File: config.mk
export PLATFORM = ihp-sg13g2
export DESIGN_NAME = fir_out_fifo
export DESIGN_NICKNAME = d
export VERILOG_FILES = /design/src/rtl/fir_pkg.sv /design/src/rtl/fifo_regfile.sv /design/src/rtl/fir_out_fifo.sv
export SDC_FILE = /design/constraint.sdc
export NUM_CORES = 1
export LEC_CHECK = 0
export ABC_AREA = 1
export BUFFER_PORTS_ARGS = -buffer_cell sg13g2_buf_1
export CAP_MARGIN = 30
export CORE_MARGIN = 35
export CORE_UTILIZATION = 53
export CTS_CLUSTER_SIZE = 7
export DETAILED_ROUTE_END_ITERATION = 16
export PLACE_DENSITY_LB_ADDON = 0.1
export SETUP_SLACK_MARGIN = 0.4
export SLEW_MARGIN = 20
export SYNTH_ARGS = -nofsm -noshare
export SYNTH_HDL_FRONTEND = slang
export SYNTH_HIERARCHICAL = 1
export SYNTH_SLANG_ARGS = --single-unit
File: constraint.sdc
create_clock -name CLK -period 1.45 [get_ports CLK]
set_clock_uncertainty 0.05 [all_clocks]
set_input_delay 0.29 -clock CLK [delete_from_list [all_inputs] [get_ports CLK]]
set_output_delay 0.29 -clock CLK [all_outputs]
set_load 0.02 [all_outputs]
File: src/rtl/fir_pkg.sv
// ---------------------------------------------------------------------------
// fir_pkg
// Shared definitions for the FIR filter datapath and its output buffer.
//   FIR_DW             : sample width produced by the filter
//   fir_sample_t       : one filter output sample
//   FIR_OUT_FIFO_DEPTH : default number of entries in the output buffer
// ---------------------------------------------------------------------------
package fir_pkg;

    localparam int FIR_DW             = 8;
    localparam int FIR_OUT_FIFO_DEPTH = 8;

    typedef logic [FIR_DW-1:0] fir_sample_t;

endpackage

File: src/rtl/fifo_regfile.sv
// ---------------------------------------------------------------------------
// fifo_regfile
// DEPTH x DW register array used as FIFO storage. One synchronous write
// port and one asynchronous (combinational) read port. Contents are not
// reset; the owning FIFO tracks which entries are meaningful.
// Ports:
//   clk   : write clock
//   we    : write enable
//   waddr : write address
//   wdata : write data
//   raddr : read address
//   rdata : read data, combinational from raddr
// ---------------------------------------------------------------------------
module fifo_regfile #(
    parameter int DW    = 8,
    parameter int DEPTH = 8,
    parameter int AW    = $clog2(DEPTH)
) (
    input  logic          clk,
    input  logic          we,
    input  logic [AW-1:0] waddr,
    input  logic [DW-1:0] wdata,
    input  logic [AW-1:0] raddr,
    output logic [DW-1:0] rdata
);

    logic [DW-1:0] mem [DEPTH];

    always_ff @(posedge clk) begin
        if (we) begin
            mem[waddr] <= wdata;
        end
    end

    assign rdata = mem[raddr];

endmodule

File: src/rtl/fir_out_fifo.sv
// ---------------------------------------------------------------------------
// fir_out_fifo
// Output buffer behind the FIR filter. Every valid filter sample is captured
// and offered downstream through a valid/ready handshake with first-word-
// fall-through timing. The filter cannot be stalled, so a sample arriving
// while the buffer is full (and nothing leaves that cycle) is dropped and a
// sticky overflow flag is raised.
// Ports:
//   CLK      : clock, rising edge
//   RST_n    : asynchronous active-low reset
//   DIN      : sample from the filter
//   VIN      : DIN valid (single-cycle, no upstream ready)
//   DOUT     : head-of-queue sample, 0 when empty
//   VOUT     : DOUT valid (not empty)
//   RDY      : consumer takes DOUT this cycle
//   LEVEL    : number of stored entries, 0..DEPTH
//   FULL     : LEVEL == DEPTH
//   OVF      : sticky "a sample was dropped" flag
//   CLR_OVF  : synchronous clear of OVF (and of DROP_CNT)
//   DROP_CNT : saturating dropped-sample count, only when
//              FIR_OUT_FIFO_DROPCNT_EN is defined
// ---------------------------------------------------------------------------
module fir_out_fifo
    import fir_pkg::*;
#(
    parameter int DW    = FIR_DW,
    parameter int DEPTH = FIR_OUT_FIFO_DEPTH,
    parameter int AW    = $clog2(DEPTH)
) (
    input  logic          CLK,
    input  logic          RST_n,
    input  logic [DW-1:0] DIN,
    input  logic          VIN,
    output logic [DW-1:0] DOUT,
    output logic          VOUT,
    input  logic          RDY,
    output logic [AW:0]   LEVEL,
    output logic          FULL,
    output logic          OVF,
    input  logic          CLR_OVF
`ifdef FIR_OUT_FIFO_DROPCNT_EN
    ,
    output logic [7:0]    DROP_CNT
`endif
);

    // Pointers carry one extra MSB so that equal low bits with differing
    // MSBs means full, and fully equal pointers means empty.
    logic [AW:0]   wr_ptr;
    logic [AW:0]   rd_ptr;
    logic          empty;
    logic          full;
    logic          push;
    logic          pop;
    logic          drop;
    logic [DW-1:0] rd_data;

    assign empty = (wr_ptr == rd_ptr);
    assign full  = (wr_ptr[AW] != rd_ptr[AW]) && (wr_ptr[AW-1:0] == rd_ptr[AW-1:0]);

    // A pop frees a slot in the same cycle, so a full buffer still accepts
    // a sample when the consumer is taking one.
    assign pop  = !empty && RDY;
    assign push = VIN && (!full || pop);
    assign drop = VIN && full && !pop;

    fifo_regfile #(
        .DW    (DW),
        .DEPTH (DEPTH),
        .AW    (AW)
    ) u_regfile (
        .clk   (CLK),
        .we    (push),
        .waddr (wr_ptr[AW-1:0]),
        .wdata (DIN),
        .raddr (rd_ptr[AW-1:0]),
        .rdata (rd_data)
    );

    // Empty entries are never shown downstream; DOUT reads as zero then.
    assign DOUT  = empty ? '0 : rd_data;
    assign VOUT  = !empty;
    assign FULL  = full;
    assign LEVEL = wr_ptr - rd_ptr;

    always_ff @(posedge CLK or negedge RST_n) begin
        if (!RST_n) begin
            wr_ptr <= '0;
            rd_ptr <= '0;
        end else begin
            if (push) begin
                wr_ptr <= wr_ptr + 1'b1;
            end
            if (pop) begin
                rd_ptr <= rd_ptr + 1'b1;
            end
        end
    end

    // A drop takes priority over a clear in the same cycle so that no
    // lost sample can go unreported.
    always_ff @(posedge CLK or negedge RST_n) begin
        if (!RST_n) begin
            OVF <= 1'b0;
        end else if (drop) begin
            OVF <= 1'b1;
        end else if (CLR_OVF) begin
            OVF <= 1'b0;
        end
    end

`ifdef FIR_OUT_FIFO_DROPCNT_EN
    // Saturating drop counter; a drop coinciding with a clear restarts the
    // count at one.
    always_ff @(posedge CLK or negedge RST_n) begin
        if (!RST_n) begin
            DROP_CNT <= 8'd0;
        end else if (drop) begin
            if (CLR_OVF) begin
                DROP_CNT <= 8'd1;
            end else if (DROP_CNT != 8'hFF) begin
                DROP_CNT <= DROP_CNT + 8'd1;
            end
        end else if (CLR_OVF) begin
            DROP_CNT <= 8'd0;
        end
    end
`endif

endmodule

==> impl_metrics.py, run 1 <==
metrics = {
    "outcome": {
        "status": "complete, but fails checks",
        "violations": "fanout limit, setup timing",
    },
    "clock_network": {
        "cts_root_buffer": "buf_4",
        "cts_inserted_buffers": 17,
        "htree_levels": 4,
        "cts_tree": "done",
        "cts.clk_slew.worst_paths_ps": 30,
        "cts_buffer_depth": 2,
        "clk_latency_ps": 330,
        "cts.sinks": 73,
    },
    "route": {
        "wl_per_cell_um": 23.22,
        "drt-total-wl_mm": 16.04,
        "vias_per_cell": 5.572,
        "ant_nets": 0,
        "dr.first_iter.drc_count": 153,
        "drc_errors": 0,
        "first_pass_iters": 5,
        "via_count": 3850,
    },
    "place": {
        "portBuffers": 27,
        "hpwl_mm": 10.48,
        "dp_cells": 622,
        "gp_congestion": 0.5158,
        "dpl_worst_slack_ps": -28.26,
        "postPlaceCellArea_mm2": 0.008107,
    },
    "timing": {
        "grt_setup_unrepaired": "true",
        "relSlewSlack_pct": 90.41,
        "drv_fanout": 1,
        "fmax_ghz": 0.5949,
        "finalCriticalPeriod_ps": 1681,
        "fin_crit_sh_pct": 115.9,
        "tightestPinTransition_ps": 240.5,
        "finalHoldViolCount": 0,
        "fin_ws_ps": -230.8,
        "setup_viol": 73,
        "final-max-slew-violation-count": 0,
    },
    "yosys": {
        "synth_most_common_cell": "nand2_1",
        "ys_seq_elements": 73,
        "yosys_warnings": 4,
        "yosysSeqAreaShare_pct": 50.11,
        "syn-cell-area_mm2": 0.007136,
        "synth_cell_types": 24,
        "synth_area_per_cell_um2": 14.24,
        "netlist_instances": 501,
        "ys_top_cells_by_count": "nand2_1, dfrbpq_1, inv_1, o21ai_1, nor2_1",
        "synthTopCellsByArea": "dfrbpq_1, nand2_1, o21ai_1",
        "synth_top_flop_cell": "dfrbpq_1",
        "yosysTopAreaCellShare_pct": 50.11,
        "synth_top_area_cell": "dfrbpq_1",
    },
    "global_route": {
        "antenna_found_initial": 0,
        "grt_max_degree": 17,
        "grt_pass1_wl_mm": 22.78,
        "grt_use_total_pct": 5.737,
        "overflow": 0,
        "grt_pass1_vias": 3583,
    },
    "floorplan": {
        "start_util_pct": 56.27,
        "rows": 29,
        "fp.coreArea_mm2": 0.01268,
        "die-area_mm2": 0.03461,
        "n_tap_cell": 0,
        "fp.dieW_um": 186.0,
        "ioPinCount": 28,
        "fp.dieH_um": 186.0,
    },
    "finish": {
        "finalInstanceArea_mm2": 0.01016,
        "fillers": 479,
        "syn_to_final_growth_pct": 42.38,
        "finalNonFillerCells": 691,
        "drive_above_1_share_pct": 33.57,
        "antenna_cells": 0,
        "nets": 691,
    },
    "pwr": {
        "totalPowerFinal_mw": 11.28,
        "power.leakage_nw": 258.0,
        "powerDensity_mw_per_mm2": 1110,
        "ir_drop_uv": 19930,
    },
    "setup_path": {
        "required_ps": 1110,
        "slowest_delay_ps": 210,
        "arrival_ps": 1340,
        "worstPathCellList": "buf_8 -> inv_8 -> buf_16 -> buf_2 -> nand2b_1 -> nand2_1 -> nand2_1 -> nand2_1 -> nand2_1 -> nor2b_2 -> buf_8",
        "crit_fanout": 8,
        "path_class": "reg -> out",
        "worstSetupEndpointType": "output port",
        "cpMostUsedCell": "nand2_1",
        "crit_path_top_delay_cell": "dfrbpq_2",
        "start_kind": "register",
    },
    "hold_path": {
        "hp-class": "in -> reg",
    },
    "job": {
        "cap_violations": 0,
    },
}
path summary, 6_finish.rpt:
check	start	to	slack, ps	cells past startpoint
worst min-delay path	DIN[0]	u_regfile/mem[5][0]$_DFFE_PP_	80	3
worst max register to register	rd_ptr[2]$_DFFE_PN0P_	u_regfile/mem[4][4]$_DFFE_PP_	-170	14
worst min register to register	u_regfile/mem[0][6]$_DFFE_PP_	u_regfile/mem[0][6]$_DFFE_PP_	240	2
worst max-delay path	rd_ptr[2]$_DFFE_PN0P_	DOUT[7]	-230	11
max in group asynchronous	RST_n	rd_ptr[0]$_DFFE_PN0P_	940	2
min in group asynchronous	RST_n	wr_ptr[1]$_DFFE_PN0P_	180	1
flip-flops by register name, summed over array words and instances (netlist names):
register	count
u_regfile/mem	64
rd_ptr	4
wr_ptr	4
OVF	1
final cells by class:
cell class	count	area, µm²	share of cell area [%]
inverter	62	366.5	3.607
clock inverter	7	38.10	0.3750
clock buffer	25	450.0	4.429
sequential	73	3587	35.30
tie	64	464.5	4.571
timing repair buffer	116	1885	18.55
multi-input combinational	344	3369	33.16
repair_timing:
item / CTS / global route
pin swaps: 28 / 25
setup buffers: 25 / 12
resized for setup: 153 / 67
hold buffers: 0 / 0
setup endpoints to repair: 83 / 87
routing by layer:
| metal | global-route usage (%) | wire, µm | vias to the layer above |
|---|---|---|---|
| Metal1 | - | - | 1913 |
| Metal2 | 14.12 | 8247 | 1754 |
| Metal3 | 9.090 | 6762 | 181 |
| Metal4 | 0.2812 | 1030 | 2 |
| Metal5 | 0 | 3 | - |
layout by cell type (no fill, tap or decap), types with 17 or more instances in the layout:
cell type / n
a21oi_2: 18
buf_1: 51
buf_2: 21
buf_8: 58
dfrbpq_1: 67
inv_1: 63
nand2_1: 80
nand2_2: 77
nand2b_1: 17
nand3_1: 23
nor2_2: 21
o21ai_1: 52
tiehi: 64
logic make-up after synthesis:
| group | count (synthesis) | share of synthesized area (%) |
|---|---|---|
| simple gates | 253 | 28.32 |
| buf+inv | 83 | 8.670 |
| compound gates | 77 | 9.942 |
| flops | 73 | 50.11 |
| xor+xnor | 14 | 2.848 |
| other cells | 1 | 0.1017 |
critical path: cells and delay by family, from the launching register on:
family / cells / cell delay [ps]
DFF: 1 / 210
and+or+nand+nor: 6 / 410
buffers and inverters: 5 / 390
power breakdown:
part / switching (mW) / internal [mW]
clock: 0.583 / 0.908
sequential: 0.396 / 4.03
combinational: 2.62 / 2.74
metrics by stage:
stage	hold WS [ps]	util (%)	setup TNS [ps]
2_1_floorplan	215.5	-	0
3_3_place_gp	225.5	63.93	0
3_5_place_dp	229.5	63.93	-43.87
4_1_cts	65.72	76.56	-1847
5_1_grt	65.03	80.13	-14100
6_report	82.98	80.13	-7010
(Power assumes the default switching activity.)
==> run 2: changes to the inputs <==
--- a/config.mk
+++ b/config.mk
@@ -5,11 +5,10 @@
 export SDC_FILE = /design/constraint.sdc
 export NUM_CORES = 1
 export LEC_CHECK = 0
-export ABC_AREA = 1
 export BUFFER_PORTS_ARGS = -buffer_cell sg13g2_buf_1
 export CAP_MARGIN = 30
 export CORE_MARGIN = 35
-export CORE_UTILIZATION = 53
+export CORE_UTILIZATION = 50
 export CTS_CLUSTER_SIZE = 7
 export DETAILED_ROUTE_END_ITERATION = 16
 export PLACE_DENSITY_LB_ADDON = 0.1
==> impl_metrics.py, run 2 <==
metrics = {
    "setup_path": {
        "critPathTopFamily": "multiplexers",
        "start_kind": "register",
        "slowest_delay_ps": 220,
        "worstSetupEndpointType": "output port",
        "worstReg2RegStart": "rd_ptr[2]$_DFFE_PN0P_",
        "critPathLaunch": "rd_ptr[2]$_DFFE_PN0P_",
        "cpMostUsedCell": "buf_8",
        "worst-path-buf-inv": 3,
        "crit_fanout": 8,
        "worstPathCellList": "buf_8 -> buf_16 -> mux4_1 -> mux2_1 -> and2_2 -> buf_8",
        "required_ps": 1110,
        "arrival_ps": 1230,
        "crit_path_top_delay_cell": "mux4_1",
        "path_class": "reg -> out",
    },
    "yosys": {
        "synthTopCellsByArea": "dfrbpq_1, mux2_1, mux4_1",
        "yosysTopAreaCellShare_pct": 55.95,
        "synth_top_flop_cell": "dfrbpq_1",
        "netlist_instances": 238,
        "yosys_warnings": 4,
        "syn-cell-area_mm2": 0.006392,
        "synth_top_area_cell": "dfrbpq_1",
        "ys_top_cells_by_count": "dfrbpq_1, mux2_1, mux4_1, and2_1, xnor2_1",
        "synth_cell_types": 27,
        "synth_area_per_cell_um2": 26.86,
        "ys_seq_elements": 73,
        "yosysSeqAreaShare_pct": 55.95,
    },
    "hold_path": {
        "min_from": "CLR_OVF",
        "hp-class": "in -> reg",
    },
    "route": {
        "wl_per_cell_um": 26.14,
        "dr.first_iter.drc_count": 69,
        "drc_errors": 0,
        "ant_nets": 0,
        "first_pass_iters": 4,
        "drt-total-wl_mm": 10.69,
        "via_count": 2186,
        "vias_per_cell": 5.345,
    },
    "timing": {
        "worst_hold_slack_ps": 97.05,
        "finalHoldViolCount": 0,
        "drv_fanout": 1,
        "fin_crit_sh_pct": 108.6,
        "final-max-slew-violation-count": 0,
        "grt_setup_unrepaired": "true",
        "tightestPinTransition_ps": 193.0,
        "fmax_ghz": 0.6351,
        "setup_viol": 11,
        "fin_ws_ps": -124.5,
        "relSlewSlack_pct": 92.30,
        "finalCriticalPeriod_ps": 1575,
    },
    "clock_network": {
        "cts_tree": "done",
        "clk_latency_ps": 340,
        "postCtsHoldBufs": 0,
        "cts_inserted_buffers": 17,
        "cts.sinks": 73,
        "cts.clk_slew.worst_paths_ps": 40,
        "cts_root_buffer": "buf_4",
        "cts_buffer_depth": 2,
        "htree_levels": 4,
    },
    "finish": {
        "finalInstanceArea_mm2": 0.008433,
        "drive_above_1_share_pct": 23.96,
        "largest_reg_flops": 64,
        "syn_to_final_growth_pct": 31.93,
        "final_cell_mix": "mux2_1, dfrbpq_1, tiehi, buf_1, buf_8",
        "top_register": "u_regfile/mem",
        "top_regs": "u_regfile/mem: 64 flops, rd_ptr: 4 flops, wr_ptr: 4 flops",
        "antenna_cells": 0,
        "fillers": 534,
        "nets": 409,
        "final_common_cell": "mux2_1",
    },
    "floorplan": {
        "die-area_mm2": 0.03351,
        "fp.dieW_um": 183.1,
        "fp.coreArea_mm2": 0.01237,
        "n_tap_cell": 0,
        "rows": 29,
        "start_util_pct": 51.69,
        "fp.dieH_um": 183.1,
        "ioPinCount": 28,
    },
    "place": {
        "postPlaceCellArea_mm2": 0.007250,
        "portBuffers": 27,
        "hpwl_mm": 7.560,
        "gp_congestion": 0.4809,
        "dpl_worst_slack_ps": 89.87,
    },
    "pwr": {
        "powerDensity_mw_per_mm2": 1246,
        "power.leakage_nw": 320.3,
        "ir_drop_uv": 18040,
        "totalPowerFinal_mw": 10.50,
    },
    "job": {
        "cap_violations": 0,
    },
    "outcome": {
        "status": "complete, but fails checks",
        "violations": "fanout limit, setup timing",
    },
    "global_route": {
        "grt_use_total_pct": 4.391,
        "overflow": 0,
        "grt_max_degree": 17,
        "grt_pass1_vias": 2416,
        "grt_pass1_wl_mm": 16.20,
        "antenna_found_initial": 0,
    },
}
-- run 2: changes by cell type after synthesis, moves of 13 or more --
cell	previous run	this run
nand2_1	150	5
mux2_1	0	73
inv_1	61	2
o21ai_1	52	3
nor2_1	29	3
a21oi_1	23	2
nand3_1	23	4
mux4_1	0	16
nor2b_1	17	3
nand2b_1	17	4
-- run 2: area by class of cell --
type                    instances  area, µm²  share of cell area (%)
multi-input cells             153       2669                   31.65
clock inverters                 7      38.10                  0.4518
repair buffers                 85       1214                   14.39
flip-flops and latches         73       3587                   42.53
inverters                       2      10.89                  0.1291
tie cells                      64      464.5                   5.508
clock buffers                  25      450.0                   5.336
-- run 2: final timing paths --
| kind | end | slack [ps] | cells past startpoint |
|---|---|---|---|
| max reg2reg | u_regfile/mem[2][5]$_DFFE_PP_ | 90 | 9 |
| min in group asynchronous | rd_ptr[0]$_DFFE_PN0P_ | 200 | 1 |
| min reg2reg | OVF$_DFFE_PN0P_ | 250 | 2 |
| max | DOUT[0] | -120 | 6 |
| min | OVF$_DFFE_PN0P_ | 100 | 3 |
| max in group asynchronous | wr_ptr[2]$_DFFE_PN0P_ | 940 | 2 |
-- run 2: worst min-delay path: stages --
cell and delay, ps:
buf_1 50, nand2b_1 60, o21ai_1 40
-- run 2: layer usage --
metal   wire length (µm)  vias up  global-route usage, %
Metal1                 -     1208                      -
Metal2              5780      960                  10.54
Metal3              4836       18                  7.332
Metal4                76        0                      0
Metal5                 0        -                      0
-- run 2: repair_timing --
action,in CTS,in global routing
pin swaps,10,11
gates resized for setup,54,19
setup buffers,17,11
endpoints found under the setup margin,80,88
-- run 2: logic make-up (layout without fill, tap and decap cells) --
| family | after synthesis | after routing | share of synthesized area [%] |
|---|---|---|---|
| buf+inv | 11 | 119 | 2.838 |
| compound gates | 5 | 5 | 0.7096 |
| simple gates | 46 | 46 | 7.181 |
| other cells | 1 | 64 | 0.1135 |
| flops | 73 | 73 | 55.95 |
| xor+xnor | 13 | 13 | 2.952 |
| mux | 89 | 89 | 30.26 |
-- run 2: power breakdown --
group	switching, mW	internal, mW	total [mW]
sequential	0.362	4.12	4.48
combinational	1.64	2.91	4.55
clock	0.562	0.907	1.47
-- run 2: metrics by stage --
stage / util (%) / instances / setup TNS, ps
after floorplan: - / 301 / 0
after global placement: 58.64 / 349 / 0
after detailed placement: 58.64 / 349 / 0
after CTS: 66.52 / 398 / -1316
after global routing: 68.20 / 409 / -2097
final: 68.20 / 409 / -1072
==> run 3: changes to the inputs <==
--- a/config.mk
+++ b/config.mk
@@ -5,6 +5,7 @@
 export SDC_FILE = /design/constraint.sdc
 export NUM_CORES = 1
 export LEC_CHECK = 0
+export ABC_AREA = 1
 export BUFFER_PORTS_ARGS = -buffer_cell sg13g2_buf_1
 export CAP_MARGIN = 30
 export CORE_MARGIN = 35
==> impl_metrics.py, run 3 (synthesis gave the netlist of run 1 again) <==
metrics = {
    "outcome": {
        "status": "complete, but fails checks",
        "violations": "fanout limit, setup timing",
    },
    "floorplan": {
        "n_tap_cell": 0,
        "fp.dieH_um": 189.5,
        "fp.dieW_um": 189.5,
        "rows": 30,
        "die-area_mm2": 0.03590,
        "ioPinCount": 28,
        "start_util_pct": 52.86,
        "fp.coreArea_mm2": 0.01350,
    },
    "pwr": {
        "power.leakage_nw": 304.8,
        "ir_drop_uv": 29820,
        "p_switching_mw": 3.406,
        "switching_share_pct": 31.24,
        "p_comb_share_pct": 46.7,
        "internal-power_mw": 7.496,
        "powerDensity_mw_per_mm2": 1095,
        "clockPowerShare_pct": 12.7,
        "seq_power_share_pct": 40.5,
    },
    "timing": {
        "worst_hold_slack_ps": 89.90,
        "tightestPinTransition_ps": 245.6,
        "setup_viol": 64,
        "fin_crit_sh_pct": 111.1,
        "finalCriticalPeriod_ps": 1611,
        "fin_ws_ps": -161.0,
        "drv_fanout": 1,
        "final-max-slew-violation-count": 0,
        "fmax_ghz": 0.6207,
        "finalHoldViolCount": 0,
        "relSlewSlack_pct": 90.20,
        "grt_setup_unrepaired": "true",
    },
    "global_route": {
        "grt_util_metal3_pct": 8.813,
        "grt_pass1_wl_mm": 22.20,
        "grt_pass1_vias": 3501,
        "grt_use_total_pct": 5.291,
        "grt_max_degree": 17,
        "antenna_found_initial": 0,
        "overflow": 0,
        "grt_use_metal4_pct": 0.04784,
        "top_usage_layer": "Metal2",
        "metal2_usage_pct": 12.68,
    },
    "finish": {
        "antenna_cells": 0,
        "syn_to_final_growth_pct": 39.56,
        "largest_reg_flops": 64,
        "top_register": "u_regfile/mem",
        "final_common_cell": "nand2_1",
        "top_regs": "u_regfile/mem: 64 flops, rd_ptr: 4 flops, wr_ptr: 4 flops",
        "final_cell_mix": "nand2_1, nand2_2, dfrbpq_1, tiehi, inv_1",
        "nets": 685,
        "finalNonFillerCells": 677,
        "fin_util_pct": 73.78,
        "drive_above_1_share_pct": 33.97,
    },
    "setup_path": {
        "start_kind": "register",
        "crit_path_top_delay_cell": "dfrbpq_2",
        "path_class": "reg -> out",
        "crit_fanout": 6,
        "worstPathCellList": "buf_8 -> inv_4 -> buf_8 -> nand2_1 -> nand3_1 -> nand2_1 -> nand2_1 -> nand2_1 -> nor2b_1 -> buf_2",
        "worstSetupEndpointType": "output port",
        "cpMostUsedCell": "nand2_1",
        "slowest_delay_ps": 190,
        "arrival_ps": 1270,
        "required_ps": 1110,
    },
    "clock_network": {
        "clk_latency_ps": 330,
        "postCtsHoldBufs": 0,
        "cts_inserted_buffers": 17,
        "htree_levels": 4,
        "cts_tree": "done",
        "cts.sinks": 73,
        "cts_root_buffer": "buf_4",
        "cts_buffer_depth": 2,
        "cts.clk_slew.worst_paths_ps": 30,
    },
    "place": {
        "dp_cells": 616,
        "hpwl_mm": 10.32,
        "portBuffers": 27,
        "dpl_worst_slack_ps": 33.82,
        "gp_congestion": 0.4955,
    },
    "route": {
        "vias_per_cell": 5.381,
        "via_count": 3643,
        "wl_per_cell_um": 21.92,
        "dr.first_iter.drc_count": 139,
        "drc_errors": 0,
        "drt-total-wl_mm": 14.84,
        "first_pass_iters": 4,
        "ant_nets": 0,
    },
    "hold_path": {
        "hp-class": "in -> async",
    },
    "job": {
        "cap_violations": 0,
    },
}
-- run 3: path summary, 6_finish.rpt --
path                                                from                       endpoint  slack (ps)  cells after the start
max                                rd_ptr[2]$_DFFE_PN0P_                        DOUT[0]        -160                     10
min                                                RST_n                OVF$_DFFE_PN0P_          90                      1
max reg2reg                        rd_ptr[2]$_DFFE_PN0P_  u_regfile/mem[4][2]$_DFFE_PP_        -100                     14
min reg2reg                u_regfile/mem[4][0]$_DFFE_PP_  u_regfile/mem[4][0]$_DFFE_PP_         240                      2
max in group asynchronous                          RST_n          rd_ptr[1]$_DFFE_PN0P_         950                      2
min in group CLK                                  DIN[1]  u_regfile/mem[5][1]$_DFFE_PP_          90                      3
-- run 3: power by group through the flow --
stage / logic (mW) / clock network, mW / registers (mW)
final: 5.10 / 1.39 / 4.42
after global routing: 5.54 / 1.50 / 4.48
after CTS: 4.45 / 1.42 / 4.38
after detailed placement: 3.45 / 0 / 4.37
after global placement: 3.39 / 0 / 4.36
after floorplan: 2.49 / 0 / 4.32
-- run 3: cell type report --
type / instances / area (µm²)
flip-flops and latches: 73 / 3587
fillers: 608 / 3540
multi-input cells: 344 / 3369
repair buffers: 110 / 1751
tie cells: 64 / 464.5
clock buffers: 17 / 391.9
inverters: 62 / 357.4
clock inverters: 7 / 38.10
-- run 3: layer usage --
layer	wire, µm	vias up
Metal4	690	6
Metal2	7781	1644
Metal3	6307	101
Metal1	-	1892
Metal5	60	-
-- run 3: repair_timing --
item	4_1_cts	5_1_grt
endpoints found under the setup margin	80	87
pin swaps	36	23
resized for setup	135	74
setup buffers	24	13
endpoints found under the hold margin	0	0
-- run 3: per-stage QoR --
| stage | TNS (ps) | power, mW | area (µm²) |
|---|---|---|---|
| 3_5_place_dp | 0 | 7.814 | 8085 |
| 2_1_floorplan | 0 | 6.814 | 7751 |
| 5_1_grt | -9881 | 11.52 | 9959 |
| 4_1_cts | -1353 | 10.26 | 9431 |
| 3_3_place_gp | 0 | 7.746 | 8085 |
| 6_report | -3606 | 10.90 | 9959 |
-- run 3: worst max-delay path: cells and delay by family, from the launching register on --
kind / cells / cell delay, ps
buffers and inverters: 4 / 350
flip-flops: 1 / 190
AND/OR/NAND/NOR: 6 / 400
